### config.mk
export PLATFORM = ihp-sg13g2
export DESIGN_NAME = bus_arbiter_rr
export DESIGN_NICKNAME = d
export VERILOG_FILES = /design/src/rtl/bus_arbiter_rr.sv
export SDC_FILE = /design/constraint.sdc
export NUM_CORES = 1
export LEC_CHECK = 0
export BUFFER_PORTS_ARGS = -buffer_cell sg13g2_buf_2
export CAP_MARGIN = 0
export CELL_PAD_IN_SITES_DETAIL_PLACEMENT = 1
export CELL_PAD_IN_SITES_GLOBAL_PLACEMENT = 2
export CORE_UTILIZATION = 37
export DETAILED_ROUTE_END_ITERATION = 7
export PLACE_DENSITY = 0.78
export SLEW_MARGIN = 20
export SYNTH_ARGS = -nofsm -noshare
export SYNTH_HDL_FRONTEND = slang
export SYNTH_SLANG_ARGS = --single-unit
### constraint.sdc
create_clock -name clk -period 1.3 [get_ports clk]
set_input_delay 0.26 -clock clk [delete_from_list [all_inputs] [get_ports clk]]
set_output_delay 0.26 -clock clk [all_outputs]
set_load 0.01 [all_outputs]
### src/rtl/bus_arbiter_rr.sv
// bus_arbiter_rr: four-master round-robin bus arbiter with active-low request/grant and a grant watchdog.
module bus_arbiter_rr #(
    parameter int TIMEOUT = 255,
    parameter int CNT_W   = 8
) (
    input  logic       clk,
    input  logic       reset,
    input  logic [3:0] m_req_,
    output logic [3:0] m_grnt_,
    output logic [1:0] owner,
    input  logic       bus_rdy_,
    output logic       timeout,
    output logic [1:0] to_master,
    output logic [3:0] mask
);
    typedef enum logic {IDLE, GRANT} state_t;

    state_t           state;
    logic [CNT_W-1:0] cnt;
    logic [3:0]       elig;
    logic [2:0]       p_all, p_oth;
    logic             expire;

    // Returns {found, index}; scan starts after o and visits o last.
    function automatic logic [2:0] rr_pick(input logic [3:0] v, input logic [1:0] o);
        logic [1:0] idx;
        rr_pick = 3'b000;
        for (int j = 4; j >= 1; j--) begin
            idx = o + 2'(j);
            if (v[idx]) rr_pick = {1'b1, idx};
        end
    endfunction

    assign elig   = ~m_req_ & ~mask;
    assign p_all  = rr_pick(elig, owner);
    assign p_oth  = rr_pick(elig & ~(4'b0001 << owner), owner);
    assign expire = (cnt == CNT_W'(TIMEOUT - 1)) && bus_rdy_;

    always_ff @(posedge clk) begin
        if (reset) begin
            state     <= IDLE;
            m_grnt_   <= 4'b1111;
            owner     <= 2'd0;
            timeout   <= 1'b0;
            to_master <= 2'd0;
            mask      <= 4'b0000;
            cnt       <= '0;
        end else begin
            timeout <= 1'b0;
            mask    <= mask & ~m_req_;
            case (state)
                IDLE: begin
                    cnt <= '0;
                    if (p_all[2]) begin
                        m_grnt_ <= ~(4'b0001 << p_all[1:0]);
                        owner   <= p_all[1:0];
                        state   <= GRANT;
                    end
                end
                GRANT: begin
                    if (m_req_[owner]) begin
                        cnt <= '0;
                        if (p_oth[2]) begin
                            m_grnt_ <= ~(4'b0001 << p_oth[1:0]);
                            owner   <= p_oth[1:0];
                        end else begin
                            m_grnt_ <= 4'b1111;
                            state   <= IDLE;
                        end
                    end else if (expire) begin
                        m_grnt_   <= 4'b1111;
                        timeout   <= 1'b1;
                        to_master <= owner;
                        mask      <= (mask & ~m_req_) | (4'b0001 << owner);
                        cnt       <= '0;
                        state     <= IDLE;
                    end else begin
                        cnt <= !bus_rdy_ ? '0 : (&cnt ? cnt : cnt + CNT_W'(1));
                    end
                end
            endcase
        end
    end
endmodule

[Word-level counts from Yosys, hierarchy flattened]
Index checks and enable logic that the tools add are counted.
Word-level totals
  register bits: 22
  input port bits: 7
  output and inout port bits: 13
  logic and storage cells: 90
Cells by class
  add/subtract/negate cells: 4
  magnitude comparators: 4
  equality and inequality tests: 6
  shift-type cells: 3
  muxes and demuxes: 49
  bitwise operators: 11
  reductions and logical operators: 6
Operators with widths (number)
  8-bit two-way mux: 4
  4-bit two-way mux: 7
  3-bit two-way mux: 8
  4-bit NOT: 5
  1-bit binary-select mux with 2-bit select: 9
  8-bit case mux with 2 select lines: 1
  1-bit two-way mux: 14
  4-bit bitwise AND: 3
  2-bit by 3-bit < comparator with 1-bit output (second input constant): 4
  1-bit by 2-bit left shift with 4-bit output (first input constant): 3
  8-bit by 1-bit adder with 8-bit output (second input constant): 1
  8-bit equality test (second input constant): 1
  4-bit case mux with 2 select lines: 1
  8-bit AND reduction: 1
  2-bit two-way mux: 3
  3-bit AND reduction: 2
  5-bit != test (second input constant): 1
  2-bit adder (second input constant): 2
  2-bit by 1-bit != test with 1-bit output (second input constant): 2
  4-bit bitwise OR: 1
  2-bit case mux with 2 select lines: 1
  3-bit by 1-bit != test with 1-bit output (second input constant): 1
  3-bit OR reduction: 1
  2-bit by 1-bit adder with 2-bit output (second input constant): 1
  5 further kinds: 6

[Logic depth before layout (Yosys ltp)]
Gate-level depths: netlist of run 1.
  depth in word-level cells: 14
  gate-level depth with buffers: 8
  mapped depth without buffers: 6

[Worst setup path before layout of run 1]
Ideal clock, no wire load.
  kind: reg-to-reg
  from: reg owner[0]
  to: reg m_grnt_[1]
  setup time: 119 ps
  arrival time: 1073 ps
  data required time: 1181 ps
  slack: 109 ps
  stages on the path, launching flop included: 9
  period minus slack after synthesis: 1191 ps
  cells stage by stage: dfrbpq_1 buf_8 mux4_1 nor2b_2 nor2b_2 or2_2 buf_8 a22oi_1 a21o_1
Between the ends
  word-level cells in the longest chain between the ends: 14
  elaborated cells on any way between the ends: 43
RTL lines
  start: declaration: RTL line 10  | output logic [1:0] owner,
  start signal: assignment: RTL line 56  | owner <= p_all[1:0];
  start signal: assignment: RTL line 65  | owner <= p_oth[1:0];
  1-bit by 2-bit left shift with 4-bit output: RTL line 36  | assign p_oth = rr_pick(elig & ~(4'b0001 << owner), owner);
  4-bit NOT: RTL line 36
  4-bit bitwise AND: RTL line 36
  1-bit binary-select mux with 2-bit select: RTL line 30  | if (v[idx]) rr_pick = {1'b1, idx};
  1-bit two-way mux (not written as such): RTL line 30
  3-bit two-way mux (4 in series): RTL line 30
  1-bit by 2-bit left shift with 4-bit output: RTL line 64  | m_grnt_ <= ~(4'b0001 << p_oth[1:0]);
  4-bit NOT: RTL line 64
  4-bit two-way mux: RTL line 63  | if (p_oth[2]) begin
  4-bit two-way mux: RTL line 61  | if (m_req_[owner]) begin
  4-bit case mux with 2 select lines: RTL line 51  | case (state)
  end signal: assignment: RTL line 55  | m_grnt_ <= ~(4'b0001 << p_all[1:0]);
  end signal: assignment: RTL line 64
  end: declaration: RTL line 9  | output logic [3:0] m_grnt_,
Several ways; a longest one is shown, not always the timed one. The select of a mux whose other input is x is not followed.
A chain may end at the register's enable or synchronous reset.

[Worst setup path after layout of run 1]
  from: reg cnt[3]
  to: reg to_master[0]
Between the ends
  word-level cells in the longest chain between the ends: 3
RTL lines
  start: declaration: RTL line 19  | logic [CNT_W-1:0] cnt;
  start signal: assignment: RTL line 78  | cnt <= !bus_rdy_ ? '0 : (&cnt ? cnt : cnt + CNT_W'(1));
  8-bit equality test: RTL line 37  | assign expire = (cnt == CNT_W'(TIMEOUT - 1)) && bus_rdy_;
  1-bit logical AND: RTL line 37
  3-bit AND reduction (no source line)
  end signal: assignment: RTL line 73  | to_master <= owner;
  end: declaration: RTL line 13  | output logic [1:0] to_master,
Every way passes these cells.

==> flow_summary_export.csv, run 1 <==
group,metric,value,unit
global_routing,grt_max_degree,9,
cells_and_area,seq_area,1080,um2
logic_synthesis,synthFlopType,"dfrbpq_1",
min_path,worstHoldPathCells,3,
run_status,outcome,"complete, no violations",
routing,via_count,1243,
cells_and_area,nets,229,
cells_and_area,fin_area,2940,um2
power_and_ir_drop,power.density,533,nW/um2
logic_synthesis,synth_top_area_cell,"dfrbpq_1",
setup_path,worst_ep_arrival_time,1260,ps
setup_path,regToRegEndpoint,"to_master[0]$_SDFFE_PP0P_",
global_routing,antenna_found_initial,0,
place,hpwl,3.90,mm
power_and_ir_drop,leakagePower,0.210,uW
min_path,min_path_type,"in2reg",
clock_network,clock_latency,200,ps
setup_path,crit_slowest_cell,"dfrbpq_1",
logic_synthesis,synth_top_area_share,0.426,
routing,first_pass_iters,4,
cells_and_area,area_growth_syn_to_layout,16.3,%
setup_path,worst_setup_path_end_kind,"register",
clock_network,root_buffer,"buf_4",
flow_run,cap_violations,0,
sta,period_share,0.917,
routing,initialDrtViolationCount,38,
setup_path,ff2ff_path_depth,6,
floorplan,nWellTaps,0,
clock_network,path_clk_slew,50,ps
setup_path,cp_cell_sequence,"nand4_1 -> nor4_2 -> and2_2 -> buf_1 -> nand2_1 -> a21oi_1",
clock_network,cts_buffer_depth,2,
sta,rsz0062_at_grt,"yes",
sta,setup_viol,0,
place,port_buffers,19,
logic_synthesis,synth-seq-area-share,0.426,
min_path,holdPathEnd,"cnt[6]$_SDFFE_PP0P_",
routing,via_per_inst,5.60,
global_routing,grt_pass1_vias,1306,
place,gp_congestion,0.449,
sta,setup-tns-final,0,ps
sta,max-slew-margin-rel,0.918,
sta,worst_pin_slew,206,ps
sta,drv_fanout,0,
clock_network,cts_tree,"done",
global_routing,grt.total_usage,0.0511,
floorplan,start_util,0.388,
cells_and_area,drive_gt1_frac,0.176,
routing,routed_wl,4.75,mm
logic_synthesis,synth_top_cells_by_count,"dfrbpq_1 (22), nor2_1 (17), a21oi_1 (16)",
setup_path,cpPeakStageDelay,210,ps
logic_synthesis,ys_ff_latch,22,
floorplan,boundaryPins,20,
logic_synthesis,yosysWarnings,1,
power_and_ir_drop,ir_drop,3850,uV
cells_and_area,multi_input_area,1270,um2
cells_and_area,fillCellCount,492,
floorplan,die_area,13900,um2
clock_network,cts_buffers,5,
sta,hold_viol_final,0,
logic_synthesis,avgSynthCellArea,15.2,um2
setup_path,crit_fanout,5,
floorplan,die_w,118,um
sta,fmax,0.839,GHz
clock_network,post-cts-setup-buffers,0,
min_path,holdCritStartpoint,"bus_rdy_",
floorplan,core,6520,um2
logic_synthesis,syn-cell-area,2530,um2
routing,ant_nets,0,
routing,wl_per_cell,21.4,um
floorplan,fp-row-count,21,
clock_network,htreeDepth,2,
setup_path,required,1370,ps
sta,slew_viol_final,0,
routing,drc,0,
sta,finalCriticalPeriod,1190,ps
floorplan,die_h,118,um
setup_path,critPathLaunchType,"register",
logic_synthesis,synth_area_leaders,"dfrbpq_1 (43%), a21oi_1 (5.7%), nor2_1 (4.9%)",
place,postPlaceCellArea,2850,um2
logic_synthesis,yosysMostFrequentCell,"dfrbpq_1",
logic_synthesis,synth_cells,167,
setup_path,rrSetupSlack,110,ps
sta,hold_slack,260,ps
global_routing,grt_pass1_wl,7.94,mm
clock_network,cts.sinks,22,
cells_and_area,antennaDiodeCount,0,
setup_path,critPathKind,"reg2reg",
cells_and_area,fin_util,0.452,
global_routing,overflow,0,
sta,clock-skew-final,7.80,ps
setup_path,reg2reg_from,"cnt[3]$_SDFFE_PP0P_",
logic_synthesis,yosysUniqueCellTypes,34,
[power by group]
group	internal, uW	switching [uW]
Combinational	136	161
Sequential	945	24.1
Clock	146	157
Total	1230	342
[routing by layer]
metal / GRT usage / part of all wire / vias up / routed length, um
Metal5: 0 / 0 / - / 0
Metal4: 0 / 0.0093 / 0 / 44
Metal3: 0.0679 / 0.38 / 8 / 1790
Metal2: 0.147 / 0.61 / 556 / 2920
Metal1: - / - / 679 / -
[per-stage QoR]
step	setup slack [ps]	cells	total power, uW
after CTS	45.3	222	1580
after global placement	61.0	215	1270
after global routing	-9.53	222	1650
after floorplan	109	188	1210
after detailed placement	29.7	215	1270
final	108	222	1570
[sequential cells by signal (all words and copies together) (netlist names)]
name,count
mask,4
cnt,8
timeout,1
state,1
owner,2
to_master,2
m_grnt_,4
[cells in the final DEF (no fill, tap or decap), types with 2 or more instances in the layout]
cell / instances
tiehi: 22
buf_2: 22
dfrbpq_1: 20
nor2_1: 17
a21oi_1: 15
buf_1: 14
inv_1: 11
nand2b_1: 11
o21ai_1: 10
nand2_1: 10
a22oi_1: 8
nor3_1: 7
a21o_1: 6
nor2b_1: 5
buf_4: 5
nand3_1: 4
or2_1: 4
nor2_2: 3
nand3b_1: 3
xnor2_1: 3
nor2b_2: 2
nand4_1: 2
a221oi_1: 2
and2_1: 2
dfrbpq_2: 2
[final cells by class]
type,count,share of cell area
inverter,9,0.0166
clock inverter,2,0.00370
timing repair buffer,36,0.102
clock buffer,5,0.0247
tie,22,0.0543
multi-input combinational,126,0.431
sequential,22,0.367
[cells by family after synthesis]
logic type / synth area share
AND/OR/NAND/NOR: 0.284
AO/OA/AOI/OAI: 0.169
flip-flops: 0.426
buffers and inverters: 0.0731
XOR/XNOR: 0.0229
multiplexers: 0.0222
other: 0.00287
[worst max path at each step]
stage                                startpoint                        end  slack (ps)  cells after the start
after CTS                   cnt[3]$_SDFFE_PP0P_  to_master[0]$_SDFFE_PP0P_          50                      6
after floorplan           owner[0]$_SDFFE_PP0P_    m_grnt_[1]$_SDFFE_PP1P_         110                      8
after global routing        cnt[3]$_SDFFE_PP0P_  to_master[0]$_SDFFE_PP0P_         -10                      6
after global placement    owner[0]$_SDFFE_PP0P_  to_master[0]$_SDFFE_PP0P_          60                      6
final                       cnt[3]$_SDFFE_PP0P_  to_master[0]$_SDFFE_PP0P_         110                      6
after detailed placement              m_req_[2]    m_grnt_[1]$_SDFFE_PP1P_          30                      7
[what timing repair did]
action / CTS / global route
pin swaps: 0 / 0
resized for setup: 1 / 4
endpoints found under the setup margin: 1 / 6
hold buffers: 0 / 0
gates cloned: 0 / 0
endpoints found under the hold margin: 0 / 0
[worst max-delay path, delay by kind of cell (launching register included)]
| kind | cells | cell delay (ps) |
|---|---|---|
| simple gates | 4 | 650 |
| flops | 1 | 210 |
| buf+inv | 1 | 120 |
| compound gates | 1 | 80 |
Power figures use the tool's default switching activity.
==> run 2, diff against run 1 <==
--- a/config.mk
+++ b/config.mk
@@ -9,9 +9,9 @@
 export CAP_MARGIN = 0
 export CELL_PAD_IN_SITES_DETAIL_PLACEMENT = 1
 export CELL_PAD_IN_SITES_GLOBAL_PLACEMENT = 2
-export CORE_UTILIZATION = 37
+export CORE_UTILIZATION = 34
 export DETAILED_ROUTE_END_ITERATION = 7
-export PLACE_DENSITY = 0.78
+export PLACE_DENSITY = 0.75
 export SLEW_MARGIN = 20
 export SYNTH_ARGS = -nofsm -noshare
 export SYNTH_HDL_FRONTEND = slang
==> constraint.sdc (replaced) <==
create_clock -name clk -period 0.97 [get_ports clk]
set_input_delay 0.194 -clock clk [delete_from_list [all_inputs] [get_ports clk]]
set_output_delay 0.194 -clock clk [all_outputs]
set_load 0.01 [all_outputs]
==> flow_summary_export.csv, run 2 (synthesis results as in run 1) <==
group,metric,value,unit
setup_path,worst_setup_path_end_kind,"register",
routing,wl_per_cell,22.0,um
clock_network,root_buffer,"buf_4",
setup_path,cp_cell_sequence,"mux4_1 -> nor2b_2 -> nor2b_2 -> nand3b_1 -> buf_4 -> nor2_2",
routing,ant_nets,0,
sta,drv_fanout,0,
place,hpwl,4.69,mm
cells_and_area,layout_commonest_cell,"buf_1",
setup_path,critPathLaunchType,"register",
setup_path,cpPeakStageDelay,270,ps
routing,wl_metal3,2.17,mm
cells_and_area,drive_gt1_frac,0.237,
floorplan,die_h,121,um
run_status,outcome,"finished, violations left",
routing,wl_metal2,3.73,mm
sta,setup_viol,22,
cells_and_area,nets,284,
cells_and_area,largest_register_ffs,8,
routing,via_count,1490,
sta,rsz0062_at_grt,"yes",
sta,fmax,0.846,GHz
setup_path,critPathKind,"reg2reg",
floorplan,die_area,14700,um2
cells_and_area,antennaDiodeCount,0,
routing,via_per_inst,5.36,
sta,worst_pin_slew,195,ps
run_status,violations,"negative setup slack",
setup_path,crit_fanout,6,
floorplan,fp-row-count,22,
power_and_ir_drop,p_sw,516,uW
cells_and_area,multi_input_area,1360,um2
sta,hold_viol_final,0,
cells_and_area,top_register,"cnt",
sta,max-slew-margin-rel,0.922,
floorplan,die_w,121,um
clock_network,hold_buffers,0,
power_and_ir_drop,p_total,2230,uW
power_and_ir_drop,sw_frac_of_total,0.231,
place,gp_congestion,0.445,
sta,slew_viol_final,0,
global_routing,grt_max_degree,9,
place,port_buffers,19,
power_and_ir_drop,power.density,642,nW/um2
routing,drc,0,
clock_network,clock_latency,190,ps
cells_and_area,fin_area,3480,um2
routing,first_pass_iters,4,
clock_network,cts.sinks,22,
power_and_ir_drop,seq_power_share,0.580,
global_routing,grt_pass1_wl,9.60,mm
power_and_ir_drop,clockPowerShare,0.190,
setup_path,crit_slowest_cell,"mux4_1",
setup_path,worst_ep_arrival_time,1250,ps
global_routing,overflow,0,
clock_network,htreeDepth,2,
cells_and_area,fillCellCount,550,
global_routing,antenna_found_initial,0,
cells_and_area,reg_top3,"cnt x8, m_grnt_ x4, mask x4",
cells_and_area,area_growth_syn_to_layout,37.5,%
power_and_ir_drop,comb_power_share,0.231,
sta,period_share,1.22,
floorplan,nWellTaps,0,
sta,setup_ws,-212,ps
power_and_ir_drop,leakagePower,0.210,uW
cells_and_area,seq_area,1090,um2
power_and_ir_drop,ir_drop,8560,uV
place,postPlaceCellArea,3170,um2
floorplan,start_util,0.354,
cells_and_area,fin_util,0.487,
clock_network,path_clk_slew,40,ps
routing,metal4_length,222,um
setup_path,crit_top_cell,"nor2b_2",
clock_network,cts_buffers,5,
global_routing,grt.total_usage,0.0583,
clock_network,cts_buffer_depth,2,
sta,finalCriticalPeriod,1180,ps
min_path,min_path_type,"in2reg",
sta,clock-skew-final,4.43,ps
cells_and_area,final_cell_mix,"buf_1 (66), buf_2 (23), tiehi (22)",
setup_path,required,1040,ps
routing,initialDrtViolationCount,116,
flow_run,cap_violations,0,
floorplan,core,7150,um2
routing,routed_wl,6.12,mm
floorplan,boundaryPins,20,
clock_network,cts_tree,"done",
global_routing,grt_pass1_vias,1520,
power_and_ir_drop,p_int,1720,uW
## run 2: stage by stage
stage	setup slack [ps]	hold WS (ps)	TNS (ps)	std cells
6_report	-212	177	-3420	278
5_1_grt	-305	169	-5480	278
3_3_place_gp	-225	293	-2990	257
2_1_floorplan	-184	289	-2060	188
4_1_cts	-187	172	-3220	267
3_5_place_dp	-263	320	-3850	257
## run 2: area by class of cell
class,instances,area share
Clock buffer,6,0.0229
Clock inverter,2,0.00313
Inverter,9,0.0141
Multi-Input combinational cell,126,0.391
Sequential cell,22,0.312
Tie cell,22,0.0459
Timing Repair Buffer,91,0.211
## run 2: power by group through the flow
stage	logic, uW	registers [uW]	clock network (uW)
final	515	1290	423
after floorplan	320	1300	0
after detailed placement	461	1310	0
after global routing	574	1300	471
after CTS	485	1290	437
after global placement	444	1300	0
## run 2: metal layers
| layer | global-route usage | part of all wire | vias to the layer above |
|---|---|---|---|
| Metal1 | - | - | 794 |
| Metal2 | 0.169 | 0.61 | 658 |
| Metal3 | 0.0751 | 0.35 | 38 |
| Metal4 | 0 | 0.036 | 0 |
| Metal5 | 0 | 0 | - |
## run 2: critical path: cells and delay by family, from the launching register on
family / cells / cell delay, ps
DFF: 1 / 230
and+or+nand+nor: 4 / 410
buffers and inverters: 1 / 150
muxes: 1 / 270
## run 2: final timing paths
kind | startpoint | endpoint | slack (ps) | cells after the start
hold reg to reg | to_master[1]$_SDFFE_PP0P_ | to_master[1]$_SDFFE_PP0P_ | 320 | 2
setup / recovery | owner[0]$_SDFFE_PP0P_ | cnt[3]$_SDFFE_PP0P_ | -210 | 6
hold / removal | reset | state$_SDFF_PP0_ | 180 | 2
setup reg to reg | owner[0]$_SDFFE_PP0P_ | cnt[3]$_SDFFE_PP0P_ | -210 | 6
## run 2: repair_timing
action	in CTS	in global routing
pin swaps	8	17
setup endpoints to repair	23	23
setup buffers	3	12
resized for setup	15	15
==> run 3, diff against run 2 <==
--- a/config.mk
+++ b/config.mk
@@ -7,8 +7,9 @@
 export LEC_CHECK = 0
 export BUFFER_PORTS_ARGS = -buffer_cell sg13g2_buf_2
 export CAP_MARGIN = 0
-export CELL_PAD_IN_SITES_DETAIL_PLACEMENT = 1
+export CELL_PAD_IN_SITES_DETAIL_PLACEMENT = 2
 export CELL_PAD_IN_SITES_GLOBAL_PLACEMENT = 2
+export CORE_MARGIN = 20
 export CORE_UTILIZATION = 34
 export DETAILED_ROUTE_END_ITERATION = 7
 export PLACE_DENSITY = 0.75
==> flow_summary_export.csv, run 3 (synthesis results as in run 1) <==
group,metric,value,unit
place,hpwl,4.89,mm
power_and_ir_drop,ir_drop,5490,uV
sta,setup_ws,-301,ps
sta,worst_pin_slew,258,ps
cells_and_area,antennaDiodeCount,0,
sta,clock-skew-final,3.83,ps
sta,setup_viol,22,
floorplan,die_w,126,um
power_and_ir_drop,comb_power_share,0.244,
power_and_ir_drop,clockPowerShare,0.184,
cells_and_area,seq_area,1090,um2
sta,fmax,0.787,GHz
cells_and_area,nets,287,
min_path,worstHoldPathCells,3,
clock_network,root_buffer,"buf_4",
clock_network,cts_buffer_depth,2,
clock_network,cts_buffers,5,
power_and_ir_drop,p_total,2260,uW
global_routing,grt_pass1_vias,1704,
cells_and_area,top_register,"cnt",
cells_and_area,largest_register_ffs,8,
sta,rsz0062_at_grt,"yes",
setup_path,required,1050,ps
routing,first_pass_iters,4,
cells_and_area,fillCellCount,504,
place,port_buffers,19,
cells_and_area,final_cell_mix,"buf_1 (59), buf_2 (30), tiehi (22)",
cells_and_area,drive_gt1_frac,0.261,
sta,finalCriticalPeriod,1270,ps
floorplan,boundaryPins,20,
sta,drv_fanout,0,
sta,period_share,1.31,
power_and_ir_drop,power.density,639,nW/um2
cells_and_area,layout_commonest_cell,"buf_1",
setup_path,ff2ff_path_depth,7,
floorplan,core,7150,um2
clock_network,cts.sinks,22,
run_status,violations,"negative setup slack",
cells_and_area,reg_top3,"cnt x8, m_grnt_ x4, mask x4",
setup_path,critPathLaunchType,"register",
routing,drc,0,
sta,slew_viol_final,0,
routing,initialDrtViolationCount,54,
place,gp_congestion,0.453,
routing,routed_wl,7.33,mm
cells_and_area,multi_input_area,1350,um2
cells_and_area,area_growth_syn_to_layout,39.9,%
clock_network,path_clk_slew,50,ps
power_and_ir_drop,p_int,1720,uW
power_and_ir_drop,sw_frac_of_total,0.239,
global_routing,grt_pass1_wl,11.5,mm
power_and_ir_drop,seq_power_share,0.572,
routing,via_count,1552,
clock_network,htreeDepth,2,
routing,via_per_inst,5.54,
setup_path,worst_setup_path_end_kind,"register",
sta,max-slew-margin-rel,0.897,
min_path,min_path_type,"in2reg",
flow_run,cap_violations,0,
setup_path,crit_fanout,6,
power_and_ir_drop,leakagePower,0.232,uW
floorplan,start_util,0.354,
run_status,outcome,"finished, violations left",
global_routing,grt.total_usage,0.0644,
setup_path,worst_ep_arrival_time,1350,ps
clock_network,hold_buffers,0,
global_routing,grt_max_degree,9,
floorplan,die_area,15900,um2
floorplan,nWellTaps,0,
floorplan,die_h,126,um
global_routing,antenna_found_initial,0,
clock_network,clock_latency,200,ps
floorplan,fp-row-count,22,
routing,wl_per_cell,26.2,um
sta,hold_viol_final,0,
clock_network,cts_tree,"done",
power_and_ir_drop,p_sw,540,uW
sta,hold_slack,262,ps
setup_path,critPathKind,"reg2reg",
global_routing,overflow,0,
routing,ant_nets,0,
## run 3: cell count changes in the layout (fill, tap and decap cells not counted), moves of 2 or more
cell and delta:
buf_1 -7, buf_2 +7, buf_8 +3, nor2_1 +2
nor2_2 -2
## run 3: power groups by stage
stage | logic (uW) | registers (uW) | clock network [uW]
2_1_floorplan | 320 | 1300 | 0
3_3_place_gp | 432 | 1310 | 0
3_5_place_dp | 448 | 1310 | 0
4_1_cts | 492 | 1290 | 421
5_1_grt | 599 | 1300 | 454
6_report | 552 | 1300 | 416
## run 3: worst paths after layout
check / to / slack, ps / start
worst max-delay path: m_grnt_[1]$_SDFFE_PP1P_ / -300 / mask[2]$_SDFF_PP0_
worst min-delay path: mask[3]$_SDFF_PP0_ / 260 / m_req_[3]
worst max register to register: m_grnt_[1]$_SDFFE_PP1P_ / -300 / mask[2]$_SDFF_PP0_
worst min register to register: to_master[0]$_SDFFE_PP0P_ / 330 / to_master[0]$_SDFFE_PP0P_
## run 3: worst max-delay path, cell delays in order, from the launching register on
cell and delay, ps:
dfrbpq_1 210, nor2_2 70, buf_1 80, nor4_1 260
nor2b_1 190, or2_2 150, a22oi_1 80, a21o_1 120
## run 3: layout make-up
class	count	share of cell area
Clock buffer	5	0.0205
Clock inverter	2	0.00308
Inverter	9	0.0138
Multi-Input combinational cell	126	0.382
Sequential cell	22	0.307
Tie cell	22	0.0451
Timing Repair Buffer	94	0.229
## run 3: stage by stage
| step | TNS, ps | setup slack (ps) | instance area, um2 | std cells | utilization |
|---|---|---|---|---|---|
| floorplan | -2060 | -184 | 2690 | 188 | - |
| global placement | -3420 | -228 | 3170 | 257 | 0.443 |
| detailed placement | -4490 | -272 | 3170 | 257 | 0.443 |
| CTS | -4110 | -226 | 3430 | 274 | 0.479 |
| global route | -6450 | -374 | 3540 | 280 | 0.495 |
| finish | -4760 | -301 | 3540 | 280 | 0.495 |
## run 3: metal layers
| metal | up-vias | wire length, um | GRT usage |
|---|---|---|---|
| Metal5 | - | 0 | 0 |
| Metal4 | 0 | 170 | 0.00210 |
| Metal3 | 23 | 2400 | 0.0763 |
| Metal2 | 734 | 4770 | 0.196 |
| Metal1 | 795 | - | - |
## run 3: repair_timing
action	in CTS	in global routing
pin swaps	15	11
setup buffers	11	9
endpoints found under the setup margin	22	23
gates resized for setup	18	18
